$ cat src/rtl/mux_pair_rr_arbiter.sv
// Round-robin arbiter/sequencer for a shared dual-lane 2:1 mux pair.
// Owns the mux select, moves bursts beat-by-beat into a registered y/z stage.

module mux_pair_lane #(
  parameter int DATA_W = 1
) (
  input  logic              gclk,
  input  logic              grst_n,
  input  logic              ld,
  input  logic              sel,
  input  logic [DATA_W-1:0] d0,
  input  logic [DATA_W-1:0] d1,
  output logic [DATA_W-1:0] q
);
  always_ff @(posedge gclk or negedge grst_n)
    if (!grst_n)  q <= '0;
    else if (ld)  q <= sel ? d1 : d0;
endmodule

module mux_pair_rr_arbiter #(
  parameter int DATA_W    = 1,
  parameter int MAX_BURST = 8
) (
  input  logic              clk_in,
  input  logic              rst_n_in,
  input  logic              req0_in,
  input  logic [DATA_W-1:0] a_in,
  input  logic [DATA_W-1:0] c_in,
  input  logic              last0_in,
  input  logic              req1_in,
  input  logic [DATA_W-1:0] b_in,
  input  logic [DATA_W-1:0] d_in,
  input  logic              last1_in,
  input  logic              ready_in,
  output logic              ack0_out,
  output logic              ack1_out,
  output logic              sel_out,
  output logic [DATA_W-1:0] y_out,
  output logic [DATA_W-1:0] z_out,
  output logic              valid_out,
  output logic              busy_out
);
  localparam int NUM_LANES = 2;
  localparam int CW = $clog2(MAX_BURST + 1);
  localparam logic [CW:0] LIMIT = (CW+1)'(MAX_BURST);

  typedef enum logic [1:0] {IDLE, GNT0, GNT1} state_t;

  state_t        state, state_nxt;
  logic          ptr, ptr_nxt;
  logic [CW-1:0] cnt, cnt_nxt;
  logic [CW:0]   cnt_inc;
  logic          vld, space, ack;
  logic          own_req, own_last, oth_req, at_limit, rel;

  assign space    = !vld | ready_in;
  assign ack0_out = (state == GNT0) & req0_in & space;
  assign ack1_out = (state == GNT1) & req1_in & space;
  assign ack      = ack0_out | ack1_out;
  assign sel_out  = (state == GNT1);
  assign busy_out = (state != IDLE);

  assign own_req  = sel_out ? req1_in  : req0_in;
  assign own_last = sel_out ? last1_in : last0_in;
  assign oth_req  = sel_out ? req0_in  : req1_in;
  assign cnt_inc  = {1'b0, cnt} + {{CW{1'b0}}, 1'b1};
  assign at_limit = (cnt_inc == LIMIT);
  // Release priority: final beat, forced rotation at limit, requester dropped.
  assign rel      = (ack & own_last) | (ack & at_limit & oth_req) | !own_req;

  always_comb begin
    state_nxt = state;
    ptr_nxt   = ptr;
    cnt_nxt   = cnt;
    case (state)
      IDLE: begin
        cnt_nxt = '0;
        if (req0_in & req1_in) state_nxt = ptr ? GNT0 : GNT1;
        else if (req0_in)      state_nxt = GNT0;
        else if (req1_in)      state_nxt = GNT1;
      end
      GNT0, GNT1: begin
        if (rel) begin
          ptr_nxt   = sel_out;
          cnt_nxt   = '0;
          state_nxt = oth_req ? (sel_out ? GNT0 : GNT1) : IDLE;
        end else if (ack) begin
          // Limit hit with the other side idle: keep the grant, restart the count.
          cnt_nxt = at_limit ? '0 : cnt_inc[CW-1:0];
        end
      end
      default: state_nxt = IDLE;
    endcase
  end

  always_ff @(posedge clk_in or negedge rst_n_in)
    if (!rst_n_in) begin
      state <= IDLE;
      ptr   <= 1'b1;
      cnt   <= '0;
      vld   <= 1'b0;
    end else begin
      state <= state_nxt;
      ptr   <= ptr_nxt;
      cnt   <= cnt_nxt;
      if (ack)           vld <= 1'b1;
      else if (ready_in) vld <= 1'b0;
    end

  assign valid_out = vld;

  // Lane 0 = y (a/b), lane 1 = z (c/d).
  logic [NUM_LANES-1:0][DATA_W-1:0] lane_d0, lane_d1, lane_q;
  assign lane_d0 = {c_in, a_in};
  assign lane_d1 = {d_in, b_in};

  for (genvar g = 0; g < NUM_LANES; g++) begin : g_lane
    mux_pair_lane #(.DATA_W(DATA_W)) u_lane (
      .gclk   (clk_in),
      .grst_n (rst_n_in),
      .ld     (ack),
      .sel    (sel_out),
      .d0     (lane_d0[g]),
      .d1     (lane_d1[g]),
      .q      (lane_q[g])
    );
  end

  assign y_out = lane_q[0];
  assign z_out = lane_q[1];
endmodule

$ cat config.mk
export PLATFORM = asap7
export DESIGN_NAME = mux_pair_rr_arbiter
export DESIGN_NICKNAME = d
export VERILOG_FILES = /design/src/rtl/mux_pair_rr_arbiter.sv
export SDC_FILE = /design/constraint.sdc
export NUM_CORES = 1
export LEC_CHECK = 0
export ABC_CLOCK_PERIOD_IN_PS = 350
export BUFFER_PORTS_ARGS = -buffer_cell BUFx3_ASAP7_75t_R
export CAP_MARGIN = 20
export CORE_MARGIN = 1
export CORE_UTILIZATION = 25
export CORNER = TC
export DETAILED_ROUTE_END_ITERATION = 6
export GPL_ROUTABILITY_DRIVEN = 1
export PLACE_DENSITY_LB_ADDON = 0.08
export SLEW_MARGIN = 20
export SYNTH_ARGS = -nofsm -noshare
export SYNTH_HDL_FRONTEND = slang
export SYNTH_SLANG_ARGS = --single-unit
$ cat constraint.sdc
# times in ps, capacitances in fF
create_clock -name clk_in -period 350 [get_ports clk_in]
set_input_delay 17.5 -clock clk_in [delete_from_list [all_inputs] [get_ports clk_in]]
set_output_delay 17.5 -clock clk_in [all_outputs]
set_load 1 [all_outputs]
==> metrics.yaml, run 1 <==
required_ps: 373
setup_violations: 0
m2_length_um: 84
ctsResizeCount: 0
drt-wirelength-per-cell_um: 1.35
internal-power_w: 0.000132
cp-startpoint: "state[1]"
track_usage_pct: 4.07
rr_startpoint: "state[1]"
numCtsBuffers: 3
drt-total-wl_um: 213
drtIter0Drc: 22
dp_hpwl_um: 168
ys_types: 27
clock_latency_ps: 40
relSlewSlack_pct: 65.0
synth.top_cell.area_share_pct: 35.7
grt_max_degree: 11
first_pass_iters: 3
ir_worst_vdd_uv: 2540
grt_pass1_wl_um: 356
yosys_most_used_dff: "DFFASRHQNx1"
period_share_pct: 84.8
overflow: 0
dieArea_um2: 72.6
min_path_type: "in2async"
design_area_um2: 14.1
tns_ps: 0
ys_seq_area_share_pct: 35.7
cellPowerDensity_nw_per_um2: 16100
fin_skew_ps: 2.37
fillCellCount: 207
nNetsFinal: 124
tightestPinTransition_ps: 112
utilization_pct: 35.0
timing.critical_path.slowest_stage_cell: "DFFASRHQNx1"
final_cells: 158
ys_warn_count: 1
p_seq_share_pct: 31.0
leakagePower_nw: 9.78
synth_area_leaders: "DFFASRHQNx1 36%, AO21x1 6.6%, AND3x1 5.8%"
root_buffer: "BUFx2"
crit_chain: "INVx8 > AND3x4 > AO32x1 > AO22x2 > AND4x1 > AO221x2"
clk_path_buf_depth: 2
p_switching_w: 0.0000949
clk_pin_slew_worst_paths_ps: 22
cts-htree-levels: 1
route.m4.wl_um: 18
place_inst: 152
crit_path_start_kind: "register"
ys_ff_latch: 10
pwr-share-comb_pct: 55.4
worstPathArrival_ps: 320
worstPathMaxFanout: 9
avgSynthCellArea_um2: 0.131
sw_frac_of_total_pct: 41.8
chipHeight_um: 8.52
num_antenna_cells: 0
synth.cell_area_um2: 10.6
drc_errors: 0
share_clk_of_total_power_pct: 13.6
critPathMaxStageDelay_ps: 106
max_freq_mhz: 3370
die_w_um: 8.52
area_growth_pct: 32.6
io_buffer_count: 17
cts_sinks: 10
crit_type: "reg2reg"
start_util_pct: 26.4
drive_above_1_share_pct: 36.6
route.vias.total: 835
fp-row-count: 23
tritoncts: "built"
synth_cells: 81
ios: 18
worst_hold_slack_ps: 3.73
maxSlewViolCount: 0
place_congestion: 0.474
max-cap-violations: 0
yosysTopAreaCell: "DFFASRHQNx1"
coreArea_um2: 40.2
fin_crit_ps: 297
reg2reg_slack_ps: 53
synth_common_cells: "11 x INVx1, 10 x DFFASRHQNx1, 8 x AO21x1"
grt_pass1_vias: 785
synthArstFlopShare_pct: 100
rsz0062_at_grt: "false"
hold_violations: 0
dpl_cell_area_um2: 13.6
ant_nets: 0
wl_m3_um: 98
routed_via_density: 5.28
synth.most_common_cell: "INVx1"
outcome: "finished clean"
endpoint_kind: "register"
-- cell families (layout without fill, tap and decap cells) --
| logic type | Yosys count | after routing | synth area share [%] |
|---|---|---|---|
| simple gates | 28 | 28 | 25.2 |
| compound gates | 26 | 26 | 27.2 |
| buf+inv | 15 | 37 | 10.0 |
| flops | 10 | 10 | 35.7 |
| other cells | 1 | 10 | 0.412 |
| xor+xnor | 1 | 1 | 1.51 |
-- metal layers --
metal	vias to the layer above	GRT usage [%]	part of all wire, %
M7	-	0	0
M6	0	0	0
M5	0	1.92	4.7
M4	11	1.42	8.5
M3	35	7.60	46
M2	456	9.06	39
M1	333	-	-
-- state kept, by name, indices dropped and copies added (netlist names) --
register,count
ptr,1
g_lane.u_lane.q,2
valid_out,1
cnt,4
state,2
-- timing repair --
| action | 4_1_cts | 5_1_grt |
|---|---|---|
| setup buffers | 0 | 0 |
| hold buffers | 2 | 0 |
| hold endpoints to repair | 10 | 0 |
-- per-stage QoR --
stage	setup slack [ps]	total power [W]
final	53.2	0.000227
after CTS	54.8	0.000230
after detailed placement	57.3	0.000198
after global routing	46.5	0.000238
after global placement	57.4	0.000199
after floorplan	83.6	0.000176
-- final timing paths --
| check | to | cells after the start |
|---|---|---|
| max | cnt[2] | 6 |
| min | valid_out | 3 |
| max reg2reg | cnt[2] | 6 |
| min reg2reg | cnt[3] | 1 |
| max in group asynchronous | ptr | 3 |
| min in group clk_in | state[1] | 2 |
-- power by group through the flow --
stage	combinational, W	clock, W	sequential [W]
after floorplan	0.000113	0	0.0000632
after global placement	0.000127	0	0.0000720
after detailed placement	0.000126	0	0.0000715
after CTS	0.000127	0.0000317	0.0000707
after global routing	0.000133	0.0000327	0.0000722
final	0.000126	0.0000308	0.0000706
-- layout make-up --
cell class                      count  area, um^2  share of cell area (%)
Sequential cell                    10        3.79                    26.9
Clock buffer                        4       0.394                    2.79
Timing Repair Buffer               20        1.72                    12.2
Tap cell                           46        1.34                    9.51
Tie cell                           10       0.437                    3.10
Multi-Input combinational cell     55        5.73                    40.6
Inverter                           13       0.685                    4.86
-- placed cells by master (no fill, tap or decap) --
master / netlist / layout
AOI211x1: 1 / 1
DFFASRHQNx1: 10 / 10
OR2x2: 2 / 2
AND3x1: 7 / 7
OA21x2: 5 / 5
AND3x4: 1 / 1
BUFx3: 0 / 18
AO221x2: 1 / 1
INVx1: 11 / 11
OAI22x1: 1 / 1
OR3x1: 3 / 3
AND4x1: 4 / 4
AO32x1: 2 / 2
AO21x1: 8 / 8
AO22x2: 1 / 1
INVx2: 1 / 1
XOR2x2: 1 / 1
INVx8: 1 / 1
NOR2x1: 4 / 4
BUFx8: 0 / 1
NAND2x1: 4 / 4
AOI21x1: 2 / 2
NOR2x2: 1 / 1
OA211x2: 1 / 1
TIEHIx1: 1 / 10
AND2x2: 2 / 2
BUFx2: 0 / 5
OAI21x1: 4 / 4
-- worst max-delay path: cells and delay by family, from the launching register on --
| kind | cells | cell delay (ps) |
|---|---|---|
| DFF | 1 | 106 |
| buffers and inverters | 1 | 24 |
| AOI/OAI and AO/OA | 3 | 83 |
| and+or+nand+nor | 2 | 64 |
Power figures use the tool's default switching activity.
==> run 2: changes to the inputs <==
--- a/config.mk
+++ b/config.mk
@@ -5,7 +5,7 @@
 export SDC_FILE = /design/constraint.sdc
 export NUM_CORES = 1
 export LEC_CHECK = 0
-export ABC_CLOCK_PERIOD_IN_PS = 350
+export ABC_CLOCK_PERIOD_IN_PS = 270
 export BUFFER_PORTS_ARGS = -buffer_cell BUFx3_ASAP7_75t_R
 export CAP_MARGIN = 20
 export CORE_MARGIN = 1
==> constraint.sdc (replaced) <==
# times in ps, capacitances in fF
create_clock -name clk_in -period 270 [get_ports clk_in]
set_input_delay 13.5 -clock clk_in [delete_from_list [all_inputs] [get_ports clk_in]]
set_output_delay 13.5 -clock clk_in [all_outputs]
set_load 1 [all_outputs]
==> metrics.yaml, run 2 (synthesis gave the netlist of run 1 again) <==
max-cap-violations: 0
drt-wirelength-per-cell_um: 1.33
ir_worst_vdd_uv: 3630
layout_common_cells: "22 x BUFx3, 11 x INVx1, 10 x DFFASRHQNx1, 10 x TIEHIx1, 8 x AO21x1"
drive_above_1_share_pct: 40.3
grt_pass1_wl_um: 362
largest_register_ffs: 4
clock_latency_ps: 40
overflow: 0
final_cells: 165
relSlewSlack_pct: 84.6
grt_pass1_vias: 799
drtIter0Drc: 26
utilization_pct: 36.8
min_path_type: "in2reg"
crit_path_start_kind: "register"
worstPathArrival_ps: 286
fin_skew_ps: 2.89
p_total_w: 0.000317
max_freq_mhz: 3810
routed_via_density: 5.15
timing.critical_path.slowest_stage_cell: "DFFASRHQNx1"
multi_input_area_um2: 5.73
drc_errors: 0
place_congestion: 0.486
num_antenna_cells: 0
crit_type: "reg2reg"
drt-total-wl_um: 219
maxSlewViolCount: 0
ios: 18
fillCellCount: 201
ctsResizeCount: 0
tightestPinTransition_ps: 49.3
place_inst: 155
largest-register: "cnt"
crit_chain: "BUFx6f > INVx8 > AND3x4 > AO32x1 > AO22x2 > AND4x1 > AO221x2"
dieArea_um2: 72.6
tritoncts: "built"
endpoint_kind: "register"
chipHeight_um: 8.52
reg_top3: "cnt: 4 flops, g_lane.u_lane.q: 2 flops, state: 2 flops"
fp-row-count: 23
final_common_cell: "BUFx3"
period_share_pct: 97.2
rsz0062_at_grt: "false"
io_buffer_count: 17
coreArea_um2: 40.2
numCtsBuffers: 3
grt_max_degree: 16
regArea_um2: 3.79
leakagePower_nw: 10.9
setup_violations: 0
tns_ps: 0
clk_pin_slew_worst_paths_ps: 19
cts_sinks: 10
hold_violations: 0
dp_hpwl_um: 168
area_growth_pct: 39.4
fin_crit_ps: 263
cts-htree-levels: 1
worstPathMaxFanout: 9
nNetsFinal: 131
start_util_pct: 26.4
route.vias.total: 850
clk_path_buf_depth: 2
die_w_um: 8.52
first_pass_iters: 2
required_ps: 294
track_usage_pct: 4.15
cellPowerDensity_nw_per_um2: 21400
critPathMaxStageDelay_ps: 62
root_buffer: "BUFx2"
ant_nets: 0
outcome: "finished clean"
## run 2: changes by cell type in the layout (fill, tap and decap cells not counted), sizes merged
cell  before  now
BUF       24   31
## run 2: layer usage
| layer | up-vias | wire length, um | track usage [%] |
|---|---|---|---|
| M1 | 347 | - | - |
| M2 | 461 | 86 | 9.00 |
| M3 | 32 | 104 | 7.83 |
| M4 | 10 | 19 | 2.19 |
| M5 | 0 | 8 | 1.36 |
| M6 | 0 | 0 | 0 |
| M7 | - | 0 | 0 |
## run 2: cell type report
cell class	instances	share of cell area, %
sequential	10	25.6
timing repair buffer	27	16.4
clock buffer	4	2.66
tap	46	9.06
inverter	13	4.63
tie	10	2.95
multi-input combinational	55	38.7
## run 2: repair_timing
item / 4_1_cts / 5_1_grt
setup buffers: 0 / 3
hold buffers: 3 / 0
hold endpoints to repair: 10 / 0
setup endpoints to repair: 0 / 1
## run 2: critical path: cells and delay by family, from the launching register on
family	cells	cell delay [ps]
buffers and inverters	2	40
DFF	1	62
AOI/OAI and AO/OA	3	82
and+or+nand+nor	2	60
## run 2: final timing paths
kind	slack [ps]	cells after the start	end	start
min in group asynchronous	13	4	valid_out	rst_n_in
setup reg to reg	7	7	cnt[2]	state[1]
setup / recovery	7	7	cnt[2]	state[1]
max in group asynchronous	219	4	ptr	rst_n_in
hold reg to reg	58	1	cnt[3]	cnt[3]
hold / removal	3	2	state[1]	req1_in
## run 2: power breakdown
group	total, W	switching, W	internal, W
Clock	0.0000394	0.0000157	0.0000237
Sequential	0.0000781	0.0000159	0.0000622
Combinational	0.000200	0.0000961	0.000104
## run 2: stage by stage
step	area, um^2	setup slack, ps	hold slack, ps
floorplan	11.0	3.64	-13.2
global placement	13.9	6.82	12.2
detailed placement	13.9	5.32	12.3
CTS	14.6	6.71	2.08
global route	14.8	0.179	1.90
finish	14.8	7.45	3.43
==> run 3: changes to the inputs <==
--- a/config.mk
+++ b/config.mk
@@ -6,12 +6,13 @@
 export NUM_CORES = 1
 export LEC_CHECK = 0
 export ABC_CLOCK_PERIOD_IN_PS = 270
-export BUFFER_PORTS_ARGS = -buffer_cell BUFx3_ASAP7_75t_R
 export CAP_MARGIN = 20
+export CORE_ASPECT_RATIO = 0.9
 export CORE_MARGIN = 1
 export CORE_UTILIZATION = 25
 export CORNER = TC
 export DETAILED_ROUTE_END_ITERATION = 6
+export DONT_BUFFER_PORTS = 1
 export GPL_ROUTABILITY_DRIVEN = 1
 export PLACE_DENSITY_LB_ADDON = 0.08
 export SLEW_MARGIN = 20
==> metrics.yaml, run 3 (synthesis gave the netlist of run 1 again) <==
outcome: "finished clean"
max_freq_mhz: 3780
dp_hpwl_um: 177
dpl_cell_area_um2: 12.7
tns_ps: 0
clock_latency_ps: 40
cts_setup_buffers: 0
coreArea_um2: 40.4
first_pass_iters: 2
gr-usage-m4_pct: 2.33
layout_common_cells: "11 x INVx1, 11 x BUFx2, 10 x DFFASRHQNx1, 10 x TIEHIx1"
reg2reg_slack_ps: 5
chipHeight_um: 8.19
cts_sinks: 10
grt_use_m3_pct: 7.15
maxSlewViolCount: 0
hold_violations: 0
place_inst: 140
pre_cts_ws_ps: 3.63
fillCellCount: 212
fin_crit_ps: 265
worst_hold_slack_ps: 0.595
rr_startpoint: "state[1]"
clk_pin_slew_worst_paths_ps: 22
final_cells: 152
max-cap-violations: 0
r2r_cells: 7
fp-row-count: 22
setup_slack_ps: 5.24
grt_pass1_wl_um: 351
largest_register_ffs: 4
root_buffer: "BUFx2"
design_area_um2: 13.7
ir_worst_vdd_uv: 3450
multi_input_area_um2: 5.74
grt_max_degree: 11
worstPathMaxFanout: 9
cts-htree-levels: 1
start_util_pct: 26.3
wl_m3_um: 99
drt-wirelength-per-cell_um: 1.47
r2r_end: "cnt[2]"
relSlewSlack_pct: 84.9
tightestPinTransition_ps: 48.2
endpoint_kind: "register"
grt_use_m2_pct: 8.75
ant_nets: 0
num_antenna_cells: 0
leakagePower_nw: 9.38
route.m4.wl_um: 21
drtIter0Drc: 8
largest-register: "cnt"
period_share_pct: 98.1
drt-total-wl_um: 223
area_growth_pct: 29.2
rsz0062_at_grt: "false"
required_ps: 294
routed_via_density: 5.49
die_w_um: 8.87
reg_top3: "cnt: 4 flops, g_lane.u_lane.q: 2 flops, state: 2 flops"
fin_skew_ps: 3.30
overflow: 0
clk_path_buf_depth: 2
crit_path_start_kind: "register"
grt_pass1_vias: 748
nNetsFinal: 120
drc_errors: 0
tritoncts: "built"
m2_length_um: 94
io_buffer_count: 0
crit_type: "reg2reg"
track_usage_pct: 3.97
numCtsBuffers: 3
drive_above_1_share_pct: 35.2
grt-busiest-layer: "M2"
regArea_um2: 3.79
min_path_type: "in2async"
dieArea_um2: 72.6
worstPathArrival_ps: 288
route.vias.total: 834
cellPowerDensity_nw_per_um2: 21700
place_congestion: 0.491
ios: 18
setup_violations: 0
-- run 3: changes by cell type in the layout (fill, tap and decap cells not counted) --
| cell | previous run | this run |
|---|---|---|
| AO21x1 | 8 | 7 |
| AO21x2 | 0 | 1 |
| BUFx2 | 6 | 11 |
| BUFx3 | 22 | 6 |
-- run 3: worst max-delay path by stage --
stage / start / endpoint / slack (ps) / cells past startpoint
final: state[1] / cnt[2] / 5 / 7
after global routing: state[1] / cnt[2] / 0.08 / 7
after CTS: state[1] / cnt[2] / 6 / 7
after detailed placement: state[1] / ptr / 4 / 7
after global placement: state[1] / ptr / 4 / 7
after floorplan: state[0] / ptr / 4 / 6
-- run 3: critical path: stages, from the launching register on --
cell and delay (ps):
DFFASRHQNx1 62, BUFx6f 28, INVx8 12, AND3x4 28, AO32x1 29, AO22x2 32
AND4x1 32, AO221x2 22
-- run 3: per-stage QoR --
stage	util [%]	power [W]
global route	34.0	0.000311
CTS	33.9	0.000301
floorplan	-	0.000229
global placement	31.5	0.000259
detailed placement	31.5	0.000258
finish	34.0	0.000298
-- run 3: what timing repair did --
| item | in CTS | in global routing |
|---|---|---|
| setup endpoints to repair | 0 | 1 |
| hold buffers | 8 | 0 |
| resized for setup | 0 | 1 |
| endpoints found under the hold margin | 14 | 0 |
-- run 3: report_power, final --
part           leakage (nW)  switching [W]   total, W  internal [W]
Clock                 0.443      0.0000159  0.0000395     0.0000237
Combinational          7.29      0.0000923   0.000181     0.0000889
Sequential             1.65      0.0000153  0.0000775     0.0000622
Total                  9.38       0.000123   0.000298      0.000175
-- run 3: area by class of cell --
cell class	count	share of cell area, %
Tie cell	10	3.18
Multi-Input combinational cell	55	41.8
Tap cell	44	9.34
Inverter	13	4.99
Timing Repair Buffer	16	10.2
Clock buffer	4	2.87
Sequential cell	10	27.6
-- run 3: per-layer routing --
| metal | share of wire [%] | vias to the layer above |
|---|---|---|
| M2 | 42 | 464 |
| M3 | 44 | 37 |
| M1 | - | 325 |
| M4 | 9.4 | 8 |
| M5 | 3.1 | 0 |
| M7 | 0 | - |
| M6 | 0 | 0 |
